`src/rtl/dm_port_arbiter.sv`:
```
// Two-requester arbiter for the byte-enabled data-memory port: grant, one-cycle issue,
// read-latency wait, response. Define DM_ARB_STAT_EN to add grant/conflict statistics counters.
module dm_port_arbiter #(
    parameter int READ_LAT = 1,
    parameter int RR_EN    = 1
) (
    input  logic        clk,
    input  logic        reset,
    input  logic        c_req,
    input  logic [31:0] c_addr,
    input  logic [31:0] c_wdata,
    input  logic [3:0]  c_byteen,
    output logic        c_gnt,
    output logic        c_rvalid,
    output logic [31:0] c_rdata,
    input  logic        d_req,
    input  logic [31:0] d_addr,
    input  logic [31:0] d_wdata,
    input  logic [3:0]  d_byteen,
    output logic        d_gnt,
    output logic        d_rvalid,
    output logic [31:0] d_rdata,
    output logic [31:0] m_data_addr,
    output logic [31:0] m_data_wdata,
    output logic [3:0]  m_data_byteen,
    output logic        m_data_rd,
    input  logic [31:0] m_data_rdata,
`ifdef DM_ARB_STAT_EN
    output logic [31:0] stat_c_grants,
    output logic [31:0] stat_d_grants,
    output logic [31:0] stat_conflicts,
`endif
    output logic        busy
);

    typedef enum logic [1:0] {IDLE, ISSUE, WAIT, RESP} state_t;

    localparam logic       OWN_C = 1'b0;
    localparam logic       OWN_D = 1'b1;
    localparam logic [2:0] LAT   = 3'(READ_LAT);

    state_t      state_q, state_d;
    logic        owner_q, owner_d;
    logic        last_owner_q, last_owner_d;
    logic [31:0] addr_q, addr_d;
    logic [31:0] wdata_q, wdata_d;
    logic [3:0]  byteen_q, byteen_d;
    logic [2:0]  cnt_q, cnt_d;
    logic [31:0] c_rdata_q, c_rdata_d;
    logic [31:0] d_rdata_q, d_rdata_d;
    logic        grant_c, grant_d;
    logic        issue;

    // Grants are gated by reset so nothing is handed out while the port is held in reset.
    always_comb begin
        grant_c = 1'b0;
        grant_d = 1'b0;
        if (state_q == IDLE && reset) begin
            if (c_req && d_req) begin
                if (RR_EN != 0 && last_owner_q == OWN_C) grant_d = 1'b1;
                else                                     grant_c = 1'b1;
            end else if (c_req) begin
                grant_c = 1'b1;
            end else if (d_req) begin
                grant_d = 1'b1;
            end
        end
    end

    always_comb begin
        state_d      = state_q;
        owner_d      = owner_q;
        last_owner_d = last_owner_q;
        addr_d       = addr_q;
        wdata_d      = wdata_q;
        byteen_d     = byteen_q;
        cnt_d        = cnt_q;
        c_rdata_d    = c_rdata_q;
        d_rdata_d    = d_rdata_q;
        case (state_q)
            IDLE: begin
                if (grant_c || grant_d) begin
                    owner_d      = grant_d ? OWN_D : OWN_C;
                    last_owner_d = grant_d ? OWN_D : OWN_C;
                    addr_d       = grant_d ? d_addr   : c_addr;
                    wdata_d      = grant_d ? d_wdata  : c_wdata;
                    byteen_d     = grant_d ? d_byteen : c_byteen;
                    state_d      = ISSUE;
                end
            end
            ISSUE: begin
                if (byteen_q == 4'b0000) begin
                    state_d = WAIT;
                    cnt_d   = LAT;
                end else begin
                    state_d = IDLE;
                end
            end
            WAIT: begin
                // Memory data is valid in the cycle the counter reads 1.
                if (cnt_q <= 3'd1) begin
                    if (owner_q == OWN_D) d_rdata_d = m_data_rdata;
                    else                  c_rdata_d = m_data_rdata;
                    cnt_d   = 3'd0;
                    state_d = RESP;
                end else begin
                    cnt_d = cnt_q - 3'd1;
                end
            end
            RESP:    state_d = IDLE;
            default: state_d = IDLE;
        endcase
    end

    always_ff @(posedge clk or negedge reset) begin
        if (!reset) begin
            state_q      <= IDLE;
            owner_q      <= OWN_C;
            last_owner_q <= OWN_D;
            addr_q       <= '0;
            wdata_q      <= '0;
            byteen_q     <= '0;
            cnt_q        <= '0;
            c_rdata_q    <= '0;
            d_rdata_q    <= '0;
        end else begin
            state_q      <= state_d;
            owner_q      <= owner_d;
            last_owner_q <= last_owner_d;
            addr_q       <= addr_d;
            wdata_q      <= wdata_d;
            byteen_q     <= byteen_d;
            cnt_q        <= cnt_d;
            c_rdata_q    <= c_rdata_d;
            d_rdata_q    <= d_rdata_d;
        end
    end

    assign issue         = (state_q == ISSUE);
    assign m_data_addr   = issue ? addr_q   : 32'd0;
    assign m_data_wdata  = issue ? wdata_q  : 32'd0;
    assign m_data_byteen = issue ? byteen_q : 4'd0;
    assign m_data_rd     = issue && (byteen_q == 4'b0000);
    assign c_gnt         = grant_c;
    assign d_gnt         = grant_d;
    assign c_rvalid      = (state_q == RESP) && (owner_q == OWN_C);
    assign d_rvalid      = (state_q == RESP) && (owner_q == OWN_D);
    assign c_rdata       = c_rdata_q;
    assign d_rdata       = d_rdata_q;
    assign busy          = (state_q != IDLE);

`ifdef DM_ARB_STAT_EN
    logic [31:0] stat_c_q, stat_c_d;
    logic [31:0] stat_d_q, stat_d_d;
    logic [31:0] stat_x_q, stat_x_d;

    // Every cycle with both requests pending is a conflict, since at most one is ever granted.
    always_comb begin
        stat_c_d = stat_c_q + 32'(grant_c);
        stat_d_d = stat_d_q + 32'(grant_d);
        stat_x_d = stat_x_q + 32'(c_req && d_req);
    end

    always_ff @(posedge clk or negedge reset) begin
        if (!reset) begin
            stat_c_q <= '0;
            stat_d_q <= '0;
            stat_x_q <= '0;
        end else begin
            stat_c_q <= stat_c_d;
            stat_d_q <= stat_d_d;
            stat_x_q <= stat_x_d;
        end
    end

    assign stat_c_grants  = stat_c_q;
    assign stat_d_grants  = stat_d_q;
    assign stat_conflicts = stat_x_q;
`endif

endmodule

```
`config.mk`:
```
export PLATFORM = ihp-sg13g2
export DESIGN_NAME = dm_port_arbiter
export DESIGN_NICKNAME = d
export VERILOG_FILES = /design/src/rtl/dm_port_arbiter.sv
export SDC_FILE = /design/constraint.sdc
export NUM_CORES = 1
export LEC_CHECK = 0
export BUFFER_PORTS_ARGS = -buffer_cell sg13g2_buf_2
export CORE_MARGIN = 20
export CORE_UTILIZATION = 45
export CTS_BUF_LIST = sg13g2_buf_4 sg13g2_buf_8
export CTS_CLUSTER_DIAMETER = 50
export DETAILED_ROUTE_END_ITERATION = 12
export MAX_ROUTING_LAYER = Metal4
export PLACE_DENSITY_LB_ADDON = 0.25
export RECOVER_POWER = 25
export SLEW_MARGIN = 20
export SYNTH_ARGS = -nofsm -noshare
export SYNTH_HDL_FRONTEND = slang
export SYNTH_SLANG_ARGS = --single-unit
```
`constraint.sdc`:
```
create_clock -name clk -period 1.1 [get_ports clk]
set_input_delay 0.33 -clock clk [delete_from_list [all_inputs] [get_ports clk]]
set_output_delay 0.33 -clock clk [all_outputs]
set_load 0.05 [all_outputs]
```
==> Word-level counts from Yosys, hierarchy flattened <==
Cells that the tools add are included.
{ "op_classes": {"n_addsub": 1, "magnitude_cmp": 1, "eq_ne": 6, "mux": 23, "bitwise": 1, "reduce_logical": 15} }
{ "op_table": {"columns": ["op", "count"], "rows": [
  ["$mux 32", 4],
  ["$mux 1", 10],
  ["$mux 4", 2],
  ["$pmux 2 s4", 1],
  ["$mux 2", 3],
  ["$mux 3", 2],
  ["$pmux 3 s2", 1],
  ["$reduce_and 2->1", 3],
  ["$reduce_and 3->1", 2],
  ["$logic_and 1x1->1", 5],
  ["$eq 2x2->1 const B", 2],
  ["$logic_not 4->1", 1],
  ["$ne 2x1->1 const B", 2],
  ["$reduce_bool 2->1", 2],
  ["$le 3x1->1 const B", 1],
  ["$sub 3x1->3 const B", 1],
  ["$eq 2x1->1 const B", 1],
  ["$logic_not 2->1", 1],
  ["$ne 2x2->1 const B", 1],
  ["$logic_or 1x1->1", 1],
  ["$not 1->1", 1]
]} }
{ "totals": {"reg_bits": 139, "in_bits": 172, "output_inout_bits": 138, "word_cells": 56} }

==> Longest topological paths before layout <==
Gate-level depths: netlist of the first run.
{ "depth": {"word_depth": 7, "mapped_depth": 8, "depth_no_buf": 5} }

==> Worst setup path before layout of the first run <==
No wires, ideal clock.
{ "synth_timing": {"path_type": "reg-to-output", "start": "reg state_q[0]", "end": "out m_data_wdata[15]", "arrival_ns": 0.864, "required_ns": 0.770, "setup_slack_ns": -0.094, "path_stages_with_launch": 6, "path_buffers": 3, "cell_sequence": "dfrbpq_1 -> nor2b_1 -> buf_2 -> buf_2 -> buf_2 -> and2_1"} }
{ "synth_via": {"elab_chain_cells": 2} }
{ "synth_lines": {"columns": ["element", "line", "rtl"], "rows": [
  ["start, declared", "42", "state_t state_q, state_d;"],
  ["start signal, assigned", "127", "state_q <= state_d;"],
  ["$eq 2x1->1", "139", "assign issue = (state_q == ISSUE);"],
  ["$mux 32", "141", "assign m_data_wdata = issue ? wdata_q : 32'd0;"],
  ["end, declared", "24", "output logic [31:0] m_data_wdata,"]
]} }
No other way between the ends.

==> Worst setup path in the final report of the first run <==
{ "layout_timing": {"start": "reg state_q[0]", "end": "out m_data_addr[7]"} }
{ "layout_via": {"elab_chain_cells": 2} }
{ "layout_lines": {"columns": ["element", "line", "rtl"], "rows": [
  ["$eq 2x1->1", "139", null],
  ["$mux 32", "140", "assign m_data_addr = issue ? addr_q : 32'd0;"],
  ["end, declared", "23", "output logic [31:0] m_data_addr,"]
]} }
No other way between the ends.

==> results of run 1 <==
power groups by stage:
stage,sequential [µW],clock [µW],combinational [µW]
6_report,11100,4980,13600
5_1_grt,11300,5270,14200
4_1_cts,11100,4980,12200
3_5_place_dp,11100,0,9680
3_3_place_gp,11000,0,9620
2_1_floorplan,12800,0,4680
synthesized netlist by cell type:
cell type / count / area [µm²]
a21o_1: 1 / 12.70
nand2_2: 1 / 10.89
nand2b_1: 3 / 27.22
nor2b_2: 1 / 12.70
nor2b_1: 1 / 9.072
and3_1: 1 / 12.70
nor4_1: 1 / 10.89
a22oi_1: 68 / 737.7
o21ai_1: 43 / 390.1
inv_1: 74 / 402.8
dfrbpq_1: 139 / 6809
nor3_1: 1 / 9.072
a21oi_1: 33 / 299.4
buf_4: 8 / 116.1
nand2_1: 34 / 246.8
nand4_1: 1 / 10.89
nand3_1: 1 / 9.072
buf_8: 10 / 235.9
mux2_1: 64 / 1161
and2_1: 70 / 635.0
buf_2: 16 / 145.2
nor2_1: 2 / 14.52
nor2_2: 2 / 21.77
and4_1: 1 / 14.52
buf_1: 8 / 58.06
inv_4: 1 / 10.89
layout make-up:
cell class | instances | area, µm²
repair buffers | 459 | 7096
inverters | 75 | 415.5
clock inverters | 11 | 59.88
clock buffers | 49 | 1156
flip-flops and latches | 139 | 6813
fillers | 837 | 5198
multi-input cells | 329 | 3885
sequential cells by signal, summed over array words and instances (netlist names):
register	count
last_owner_q	1
wdata_q	32
c_rdata	32
addr_q	32
cnt_q	3
owner_q	1
d_rdata	32
state_q	2
byteen_q	4
worst paths after layout:
check | endpoint | cells after the start | slack, ns | start
setup / recovery | m_data_addr[7] | 6 | -0.33 | state_q[0]
hold / removal | addr_q[1] | 3 | 0.20 | d_addr[1]
setup reg to reg | wdata_q[5] | 11 | -0.19 | state_q[0]
hold reg to reg | cnt_q[2] | 2 | 0.29 | cnt_q[2]
max in group asynchronous | addr_q[3] | 4 | 0.03 | reset
min in group asynchronous | wdata_q[0] | 2 | 0.52 | reset
per-stage QoR:
step	util, %	setup TNS, ns	area [µm²]	total power (µW)
after floorplan	-	0	11510	17470
final	78.89	-32.25	19430	29690
after detailed placement	60.77	-24.65	14960	20780
after global placement	60.71	-20.09	14950	20650
after global routing	78.89	-47.11	19430	30740
after CTS	75.22	-31.15	18520	28290
cells in the final DEF (no fill, tap or decap), drive strengths merged:
cell    count
nand4       1
mux2       64
inv        86
nand2      35
and3        1
dfrbpq    139
o21ai      43
nor2        4
nor2b       2
nand3       1
and4        1
nor3        1
a22oi      68
buf       508
a21oi      33
nor4        1
nand2b      3
and2       70
a21o        1
kinds of logic (layout without fill, tap and decap cells):
kind of cell / Yosys count / in the layout / share of synthesized area (%)
DFF: 139 / 139 / 59.60
and+or+nand+nor: 120 / 120 / 9.148
muxes: 64 / 64 / 10.16
AOI/OAI and AO/OA: 145 / 145 / 12.60
buffers and inverters: 117 / 594 / 8.481
worst max-delay path: cells and delay by family, from the launching register on:
kind | cells | cell delay (ns)
flops | 1 | 0.18
buf+inv | 4 | 0.38
simple gates | 2 | 0.23
layer usage:
metal   share of wire, %  track usage (%)  vias up
Metal1                 -                -     3047
Metal2                53            28.27     2984
Metal3                42            16.99      222
Metal5                 0                -        -
Metal4               5.2           0.3489        0
what timing repair did:
action                                  in CTS  in global routing
endpoints found under the setup margin     146                207
gates resized for setup                    269                107
hold buffers                                 0                  0
setup buffers                               22                 12
pin swaps                                   52                 50
==> results.sh, run 1 <==
export IMPL_crit_path_max_incr_delay_ns=0.18
export IMPL_insertion_delay_ns=0.31
export IMPL_drt_iter0_drc=358
export IMPL_fmax_mhz=700.4
export IMPL_p_sw_uw=9545
export IMPL_hpwl_um=24390
export IMPL_grt_pass1_wl_um=48540
export IMPL_die_x_um=199.4
export IMPL_routed_wl_um=36020
export IMPL_cts_tree="built"
export IMPL_antenna_found_initial=0
export IMPL_layout_min_cycle_time_ns=1.428
export IMPL_synth_cell_types=26
export IMPL_fin_worst_skew_ns=0.009329
export IMPL_routabilityCongestion=0.8143
export IMPL_drv_fanout=1
export IMPL_n_tap_cell=0
export IMPL_required_ns=0.77
export IMPL_start_util_pct=46.41
export IMPL_syn_num_nets=757
export IMPL_wl_metal2_um=19120
export IMPL_endpoint_kind="output pin"
export IMPL_peakVddDrop_v=0.02422
export IMPL_die_y_um=199.4
export IMPL_grt_setup_unrepaired="true"
export IMPL_path_class="flop to output pin"
export IMPL_status="finished with violations"
export IMPL_worstPathMaxFanout=7
export IMPL_cts_buffers=49
export IMPL_hold_viol=0
export IMPL_crit_top_cell="buf_2"
export IMPL_grt_overflow=0
export IMPL_clk_path_buf_depth=3
export IMPL_netlist_area_um2=11430
export IMPL_violations="max-fanout violations, negative setup slack"
export IMPL_worstMarginPinSlew_ns=0.2389
export IMPL_dr_pass1_iters=4
export IMPL_antenna_cells=0
export IMPL_clkPwrFrac_pct=16.8
export IMPL_combPwrFrac_pct=45.8
export IMPL_die_area_um2=39740
export IMPL_setup_viol=205
export IMPL_grt_pass1_vias=6400
export IMPL_wl_metal3_um=15030
export IMPL_final_layout_size_suffix_gt1_share_pct=50.09
export IMPL_cp_slowest_cell="dfrbpq_2"
export IMPL_path_cells="nor2b_2, buf_2, buf_16, buf_2, and2_1, buf_8"
export IMPL_cts_root_buf="buf_8"
export IMPL_yosysSeqAreaShare_pct=59.60
export IMPL_drc=0
export IMPL_timing_final_ws_setup_ns=-0.3277
export IMPL_clk_pin_slew_worst_paths_ns=0.03
export IMPL_core_area_um2=24620
export IMPL_grt_use_total_pct=15.36
export IMPL_syn_area_per_cell_um2=19.53
export IMPL_ioPinCount=310
export IMPL_maxCapViolCount=0
export IMPL_ant_nets=0
export IMPL_hold_class="primary input to flop"
export IMPL_fin_cells=1062
export IMPL_yosys_warnings=1
export IMPL_maxSlewViolCount=0
export IMPL_crit_path_start_kind="flop"
export IMPL_fin_hold_ws_ns=0.2027
export IMPL_dr_total_vias=6253
export IMPL_power_leakage_uw=0.5969
export IMPL_worstPathArrival_ns=1.10
export IMPL_power_density_nw_per_um2=1528
export IMPL_dp_cells=974
export IMPL_intPower_uw=20140
export IMPL_port_buffers=309
export IMPL_area_delta_synth_final_pct=69.99
export IMPL_ys_ff_latch=139
export IMPL_post_route_period_util_pct=129.8
export IMPL_grt_max_degree=17
export IMPL_seqPwrFrac_pct=37.5
export IMPL_htree_levels=5
export IMPL_metal4_length_um=1871
export IMPL_layout_nets=1225
export IMPL_synth_cells=585
export IMPL_relSlewSlack_pct=90.47
export IMPL_num_rows=41
export IMPL_p_sw_share_pct=32.15
export IMPL_viasPerCell=5.888
export IMPL_place_ws_ns=-0.2603
export IMPL_wl_per_cell_um=33.92
export IMPL_cts_num_sinks=139
No activity file was read; power rests on OpenSTA's default activity.
==> inputs of run 2 (changes only) <==
--- a/config.mk
+++ b/config.mk
@@ -5,9 +5,10 @@
 export SDC_FILE = /design/constraint.sdc
 export NUM_CORES = 1
 export LEC_CHECK = 0
+export ABC_AREA = 1
 export BUFFER_PORTS_ARGS = -buffer_cell sg13g2_buf_2
 export CORE_MARGIN = 20
-export CORE_UTILIZATION = 45
+export CORE_UTILIZATION = 46
 export CTS_BUF_LIST = sg13g2_buf_4 sg13g2_buf_8
 export CTS_CLUSTER_DIAMETER = 50
 export DETAILED_ROUTE_END_ITERATION = 12
==> run 2 against run 1 <==
The flow still finishes with violations (max-fanout violations, negative setup slack). Worst hold slack gained 0.018 ns. Cell count grew 19%. Global-route usage shrank 0.69 points. Via count grew 6.7%. Die area grew 4.1%. Flip-flop and latch count is the same. Sequential power is essentially flat. Combinational power shrank 22%. Worst setup slack gained 0.060 ns. Critical path depth is the same. Clock power shrank 1%. Critical endpoint is now c_gnt.
==> results.sh, run 2 <==
export IMPL_regToRegEndpoint="addr_q[16]"
export IMPL_num_rows=42
export IMPL_ioPinCount=310
export IMPL_endpoint_kind="output pin"
export IMPL_crit_path_max_incr_delay_ns=0.18
export IMPL_ant_nets=0
export IMPL_path_class="flop to output pin"
export IMPL_peakVddDrop_v=0.03114
export IMPL_syn_area_per_cell_um2=15.29
export IMPL_core_area_um2=25910
export IMPL_grt_overflow=0
export IMPL_crit_path_start_kind="flop"
export IMPL_grt_pass1_vias=7129
export IMPL_p_sw_share_pct=31.82
export IMPL_utilization_pct=73.21
export IMPL_synth_flop_cell="dfrbpq_1"
export IMPL_fillCellCount=1153
export IMPL_setup_viol=144
export IMPL_fin_cells=1268
export IMPL_netlist_area_um2=12280
export IMPL_worstPathMaxFanout=3
export IMPL_required_ns=0.77
export IMPL_post_synth_top_area_fraction_pct=55.45
export IMPL_hold_start="m_data_rdata[10]"
export IMPL_synth_cell_types=23
export IMPL_clkPwrFrac_pct=18.6
export IMPL_cts_root_buf="buf_8"
export IMPL_netlist_top_cell_by_area="dfrbpq_1"
export IMPL_antenna_found_initial=0
export IMPL_htree_levels=5
export IMPL_seqPwrFrac_pct=41.2
export IMPL_fmax_mhz=731.0
export IMPL_cp_startpoint="state_q[1]"
export IMPL_crit_top_cell="buf_8"
export IMPL_r2r_setup_slack_ns=-0.21
export IMPL_port_buffers=309
export IMPL_wl_per_cell_um=26.36
export IMPL_ff_latch_area_um2=6813
export IMPL_ys_ff_latch=139
export IMPL_routed_wl_um=33430
export IMPL_yosys_warnings=1
export IMPL_dr_pass1_iters=4
export IMPL_r2r_start="state_q[1]"
export IMPL_drv_fanout=1
export IMPL_min_path_cells=3
export IMPL_synthTopCellsByArea="dfrbpq_1 (55%), nand2_1 (16%), nor2b_1 (7.5%)"
export IMPL_worstMarginPinSlew_ns=0.2524
export IMPL_dp_cells=1197
export IMPL_clk_path_buf_depth=3
export IMPL_cts_buffers=49
export IMPL_grt_pass1_wl_um=49920
export IMPL_layout_min_cycle_time_ns=1.368
export IMPL_routabilityCongestion=0.7693
export IMPL_drt_iter0_drc=292
export IMPL_total_power_uw=26450
export IMPL_final_layout_size_suffix_gt1_share_pct=41.40
export IMPL_cp_slowest_cell="dfrbpq_2"
export IMPL_cts_hold_buf=0
export IMPL_p_sw_uw=8416
export IMPL_start_util_pct=47.39
export IMPL_insertion_delay_ns=0.30
export IMPL_yosysMostFrequentCell="nand2_1"
export IMPL_power_leakage_uw=0.6309
export IMPL_hpwl_um=26470
export IMPL_power_density_nw_per_um2=1394
export IMPL_clk_pin_slew_worst_paths_ns=0.02
export IMPL_cts_tree="built"
export IMPL_ys_top_cells_by_count="nand2_1 (273), dfrbpq_1 (139), nor2b_1 (102), o21ai_1 (67), inv_1 (46)"
export IMPL_timing_final_ws_setup_ns=-0.2680
export IMPL_post_route_period_util_pct=124.4
export IMPL_grt_setup_unrepaired="true"
export IMPL_combPwrFrac_pct=40.2
export IMPL_ff2ff_path_depth=12
export IMPL_violations="max-fanout violations, negative setup slack"
export IMPL_grt_max_degree=17
export IMPL_status="finished with violations"
export IMPL_drc=0
export IMPL_maxSlewViolCount=0
export IMPL_path_cells="buf_2, nor3_2, nand2_2, buf_8, inv_8, buf_8"
export IMPL_n_tap_cell=0
export IMPL_die_x_um=203.4
export IMPL_worstPathArrival_ns=1.04
export IMPL_dr_total_vias=6673
export IMPL_hold_class="primary input to flop"
export IMPL_relSlewSlack_pct=89.94
export IMPL_hold_viol=0
export IMPL_layout_commonest_cell="nand2_1"
export IMPL_area_delta_synth_final_pct=54.48
export IMPL_mostFrequentLayoutCells="nand2_1 (266), buf_2 (261), buf_8 (150)"
export IMPL_syn_num_nets=975
export IMPL_yosysSeqAreaShare_pct=55.45
export IMPL_multiInputGateArea_um2=4930
export IMPL_fin_worst_skew_ns=0.004227
export IMPL_layout_nets=1431
export IMPL_hold_path_end="d_rdata[10]"
export IMPL_intPower_uw=18030
export IMPL_synth_cells=803
export IMPL_die_y_um=203.4
export IMPL_viasPerCell=5.263
export IMPL_antenna_cells=0
export IMPL_cts_num_sinks=139
export IMPL_grt_use_total_pct=14.67
export IMPL_die_area_um2=41370
export IMPL_maxCapViolCount=0
-- run 2: cell types whose count changed after synthesis, moves of 28 or more --
cell / change
a22oi_1: -68
and2_1: -70
inv_1: -28
mux2_1: -64
nand2_1: +239
nand2b_1: +29
nand3_1: +36
nor2b_1: +101
-- run 2: worst max-delay path, delay by kind of cell (launching register included) --
kind          cells  cell delay, ns
buf+inv           4            0.30
flops             1            0.18
simple gates      2            0.26
-- run 2: kinds of logic after synthesis --
logic type | Yosys count | share of synthesized area, %
compound gates | 107 | 7.979
buf+inv | 99 | 6.738
flops | 139 | 55.45
simple gates | 458 | 29.83
-- run 2: timing repair --
| item | in CTS | in global routing |
|---|---|---|
| pin swaps | 2 | 6 |
| endpoints found under the setup margin | 142 | 203 |
| setup buffers | 5 | 7 |
| gates resized for setup | 219 | 36 |
-- run 2: power groups by stage --
stage	Combinational, µW	Sequential, µW	Clock, µW
2_1_floorplan	4180	12500	0
3_3_place_gp	8740	10900	0
3_5_place_dp	8870	10900	0
4_1_cts	10400	10900	4960
5_1_grt	11300	11100	5230
6_report	10600	10900	4910
-- run 2: how the worst max path moves through the flow --
stage / endpoint / slack, ns / depth (start not counted)
after floorplan: m_data_addr[10] / -0.10 / 5
after global placement: addr_q[31] / -0.17 / 9
after detailed placement: addr_q[6] / -0.22 / 11
after CTS: m_data_addr[5] / -0.28 / 7
after global routing: m_data_addr[23] / -0.34 / 7
final: c_gnt / -0.27 / 6
-- run 2: layout make-up --
cell class | count | share of cell area (%)
multi-input cells | 565 | 25.99
clock inverters | 11 | 0.3156
inverters | 48 | 1.607
clock buffers | 49 | 6.093
repair buffers | 456 | 30.08
flip-flops and latches | 139 | 35.92
-- run 2: stage by stage --
step                hold WS [ns]  setup TNS (ns)  setup slack, ns  instance area (µm²)
floorplan                 0.2681          -4.407          -0.1009                12500
global placement          0.2757          -15.74          -0.1702                16100
detailed placement        0.2795          -20.66          -0.2248                16100
CTS                       0.1924          -22.09          -0.2777                18750
global route              0.1969          -39.57          -0.3381                18970
finish                    0.2204          -28.89          -0.2680                18970
-- run 2: per-layer routing --
metal	routed length [µm]	global-route usage [%]	up-vias
Metal1	-	-	3549
Metal2	17800	25.77	3032
Metal3	15070	17.32	92
Metal4	551	0.1487	0
Metal5	0	-	-
==> inputs of run 3 (changes only) <==
--- a/config.mk
+++ b/config.mk
@@ -7,6 +7,7 @@
 export LEC_CHECK = 0
 export ABC_AREA = 1
 export BUFFER_PORTS_ARGS = -buffer_cell sg13g2_buf_2
+export CORE_ASPECT_RATIO = 1.5
 export CORE_MARGIN = 20
 export CORE_UTILIZATION = 46
 export CTS_BUF_LIST = sg13g2_buf_4 sg13g2_buf_8
==> run 3 against run 2 <==
The flow still finishes with violations (max-fanout violations, negative setup slack). Die area is 0.65% higher. Total power grew 6.7%. Combinational power rose by 15%. Sequential share of layout area fell by 2.1 points. Global-route usage up 1.3 points. Non-clock buffer count up 2. Maximum frequency fell by 2.8%. Critical path depth grew 1.
==> results.sh, run 3 (synthesis gave the netlist of run 2 again) <==
export IMPL_multiInputGateArea_um2=5313
export IMPL_fin_worst_skew_ns=0.008897
export IMPL_cp_startpoint="state_q[0]"
export IMPL_dr_total_vias=7044
export IMPL_grt_use_total_pct=15.96
export IMPL_die_area_um2=41640
export IMPL_cts_tree="built"
export IMPL_post_route_period_util_pct=127.9
export IMPL_crit_family="buffers and inverters"
export IMPL_die_y_um=240.1
export IMPL_timing_final_ws_setup_ns=-0.3070
export IMPL_routabilityCongestion=0.7796
export IMPL_wl_per_cell_um=29.87
export IMPL_grt_overflow=0
export IMPL_maxSlewViolCount=0
export IMPL_setup_viol=159
export IMPL_drc=0
export IMPL_viasPerCell=5.546
export IMPL_hpwl_um=26720
export IMPL_status="finished with violations"
export IMPL_htree_levels=5
export IMPL_endpoint_kind="output pin"
export IMPL_maxCapViolCount=0
export IMPL_power_density_nw_per_um2=1400
export IMPL_grt_pass1_vias=7031
export IMPL_endpoint="m_data_addr[12]"
export IMPL_mostFrequentLayoutCells="buf_2 (258), nand2_1 (164), buf_8 (152)"
export IMPL_worstPathMaxFanout=8
export IMPL_drt_iter0_drc=527
export IMPL_path_cells="inv_4, nor2_2, inv_4, buf_8, buf_4, nor2b_2, buf_8"
export IMPL_insertion_delay_ns=0.30
export IMPL_cts_num_sinks=139
export IMPL_violations="max-fanout violations, negative setup slack"
export IMPL_hold_class="primary input to flop"
export IMPL_post_dp_cell_area_um2=15990
export IMPL_ff2ff_path_depth=12
export IMPL_peakVddDrop_v=0.1000
export IMPL_ioPinCount=310
export IMPL_regToRegEndpoint="wdata_q[3]"
export IMPL_required_ns=0.77
export IMPL_core_area_um2=26130
export IMPL_grt_setup_unrepaired="true"
export IMPL_fillCellCount=973
export IMPL_worstPathArrival_ns=1.08
export IMPL_num_rows=52
export IMPL_fin_cells=1270
export IMPL_r2r_start="state_q[0]"
export IMPL_layout_nets=1433
export IMPL_grt_pass1_wl_um=53310
export IMPL_clk_pin_slew_worst_paths_ns=0.03
export IMPL_dr_pass1_iters=4
export IMPL_crit_buf_inv=5
export IMPL_die_x_um=173.4
export IMPL_routed_wl_um=37930
export IMPL_cts_buffers=49
export IMPL_layout_commonest_cell="buf_2"
export IMPL_crit_path_start_kind="flop"
export IMPL_crit_cells=7
export IMPL_port_buffers=309
export IMPL_area_delta_synth_final_pct=64.08
export IMPL_final_layout_size_suffix_gt1_share_pct=50.63
export IMPL_fin_area_um2=20150
export IMPL_dp_cells=1193
export IMPL_total_power_uw=28220
export IMPL_layout_min_cycle_time_ns=1.407
export IMPL_fmax_mhz=710.7
export IMPL_clk_path_buf_depth=3
export IMPL_fin_hold_ws_ns=0.2241
export IMPL_worstMarginPinSlew_ns=0.2684
export IMPL_path_class="flop to output pin"
export IMPL_antenna_found_initial=0
export IMPL_cp_slowest_cell="dfrbpq_2"
export IMPL_drv_fanout=1
export IMPL_crit_path_max_incr_delay_ns=0.19
export IMPL_ant_nets=0
export IMPL_power_leakage_uw=0.6274
export IMPL_start_util_pct=46.99
export IMPL_ff_latch_area_um2=6813
export IMPL_hold_viol=0
export IMPL_antenna_cells=0
export IMPL_r2r_setup_slack_ns=-0.19
export IMPL_cts_root_buf="buf_8"
export IMPL_n_tap_cell=0
export IMPL_cts_hold_buf=0
export IMPL_relSlewSlack_pct=89.29
export IMPL_grt_max_degree=17
run 3: cell types whose count changed in the layout (fill, tap and decap cells not counted):
cell	previous run	this run
nand2_2	8	110
buf_8	150	152
buf_2	261	258
nor2b_1	38	36
inv_2	1	0
buf_1	69	57
a21oi_2	1	2
nand2_1	266	164
a21oi_1	38	37
buf_16	3	24
buf_4	22	16
inv_1	53	54
nor2b_2	64	66
run 3: worst min path at each step:
| stage | from | end | slack (ns) | cells past startpoint |
|---|---|---|---|---|
| 6_report | m_data_rdata[9] | c_rdata[9] | 0.22 | 3 |
| 5_1_grt | m_data_rdata[6] | d_rdata[6] | 0.19 | 3 |
| 4_1_cts | m_data_rdata[9] | c_rdata[9] | 0.20 | 3 |
| 3_5_place_dp | c_rdata[3] | c_rdata[3] | 0.28 | 2 |
| 3_3_place_gp | c_rdata[7] | c_rdata[7] | 0.28 | 2 |
| 2_1_floorplan | addr_q[25] | addr_q[25] | 0.27 | 2 |
run 3: worst reg2reg max path, stage delays in order, from the launching register on:
cell and delay (ns):
dfrbpq_2 0.19, buf_2 0.09, nor3_2 0.15, nand2_2 0.14, buf_2 0.11, buf_8 0.07, nand2_2 0.04, inv_4 0.06
buf_4 0.09, buf_8 0.07, buf_16 0.07, nand2_2 0.03, nand2_1 0.05
run 3: final cells by class:
cell class / instances / share of cell area, %
Clock inverter: 11 / 0.2972
Clock buffer: 49 / 5.736
Multi-Input combinational cell: 565 / 26.37
Sequential cell: 139 / 33.81
Timing Repair Buffer: 458 / 32.28
Inverter: 48 / 1.504
run 3: power breakdown:
part,internal (µW),switching [µW],total (µW)
Clock,3280,1700,4990
Combinational,5670,6500,12200
Sequential,10100,966,11100
Total,19000,9170,28200
run 3: metrics by stage:
stage | util [%] | TNS, ns | setup WS (ns)
after detailed placement | 61.18 | -38.03 | -0.3073
after floorplan | - | -4.407 | -0.1009
final | 77.10 | -28.25 | -0.3070
after global routing | 77.10 | -41.80 | -0.3925
after CTS | 74.88 | -26.05 | -0.2752
after global placement | 61.18 | -32.93 | -0.2702
run 3: routing by layer:
layer	GRT usage, %	part of all wire (%)	wire length (µm)	vias up
Metal1	-	-	-	3556
Metal2	29.97	54	20590	3282
Metal3	17.15	42	15770	206
Metal4	0.3698	4.1	1568	0
Metal5	-	0	0	-
run 3: timing repair:
action                     CTS  global route
setup buffers               17             8
setup endpoints to repair  142           226
resized for setup          359            70
pin swaps                   30             6
hold endpoints to repair     0             0
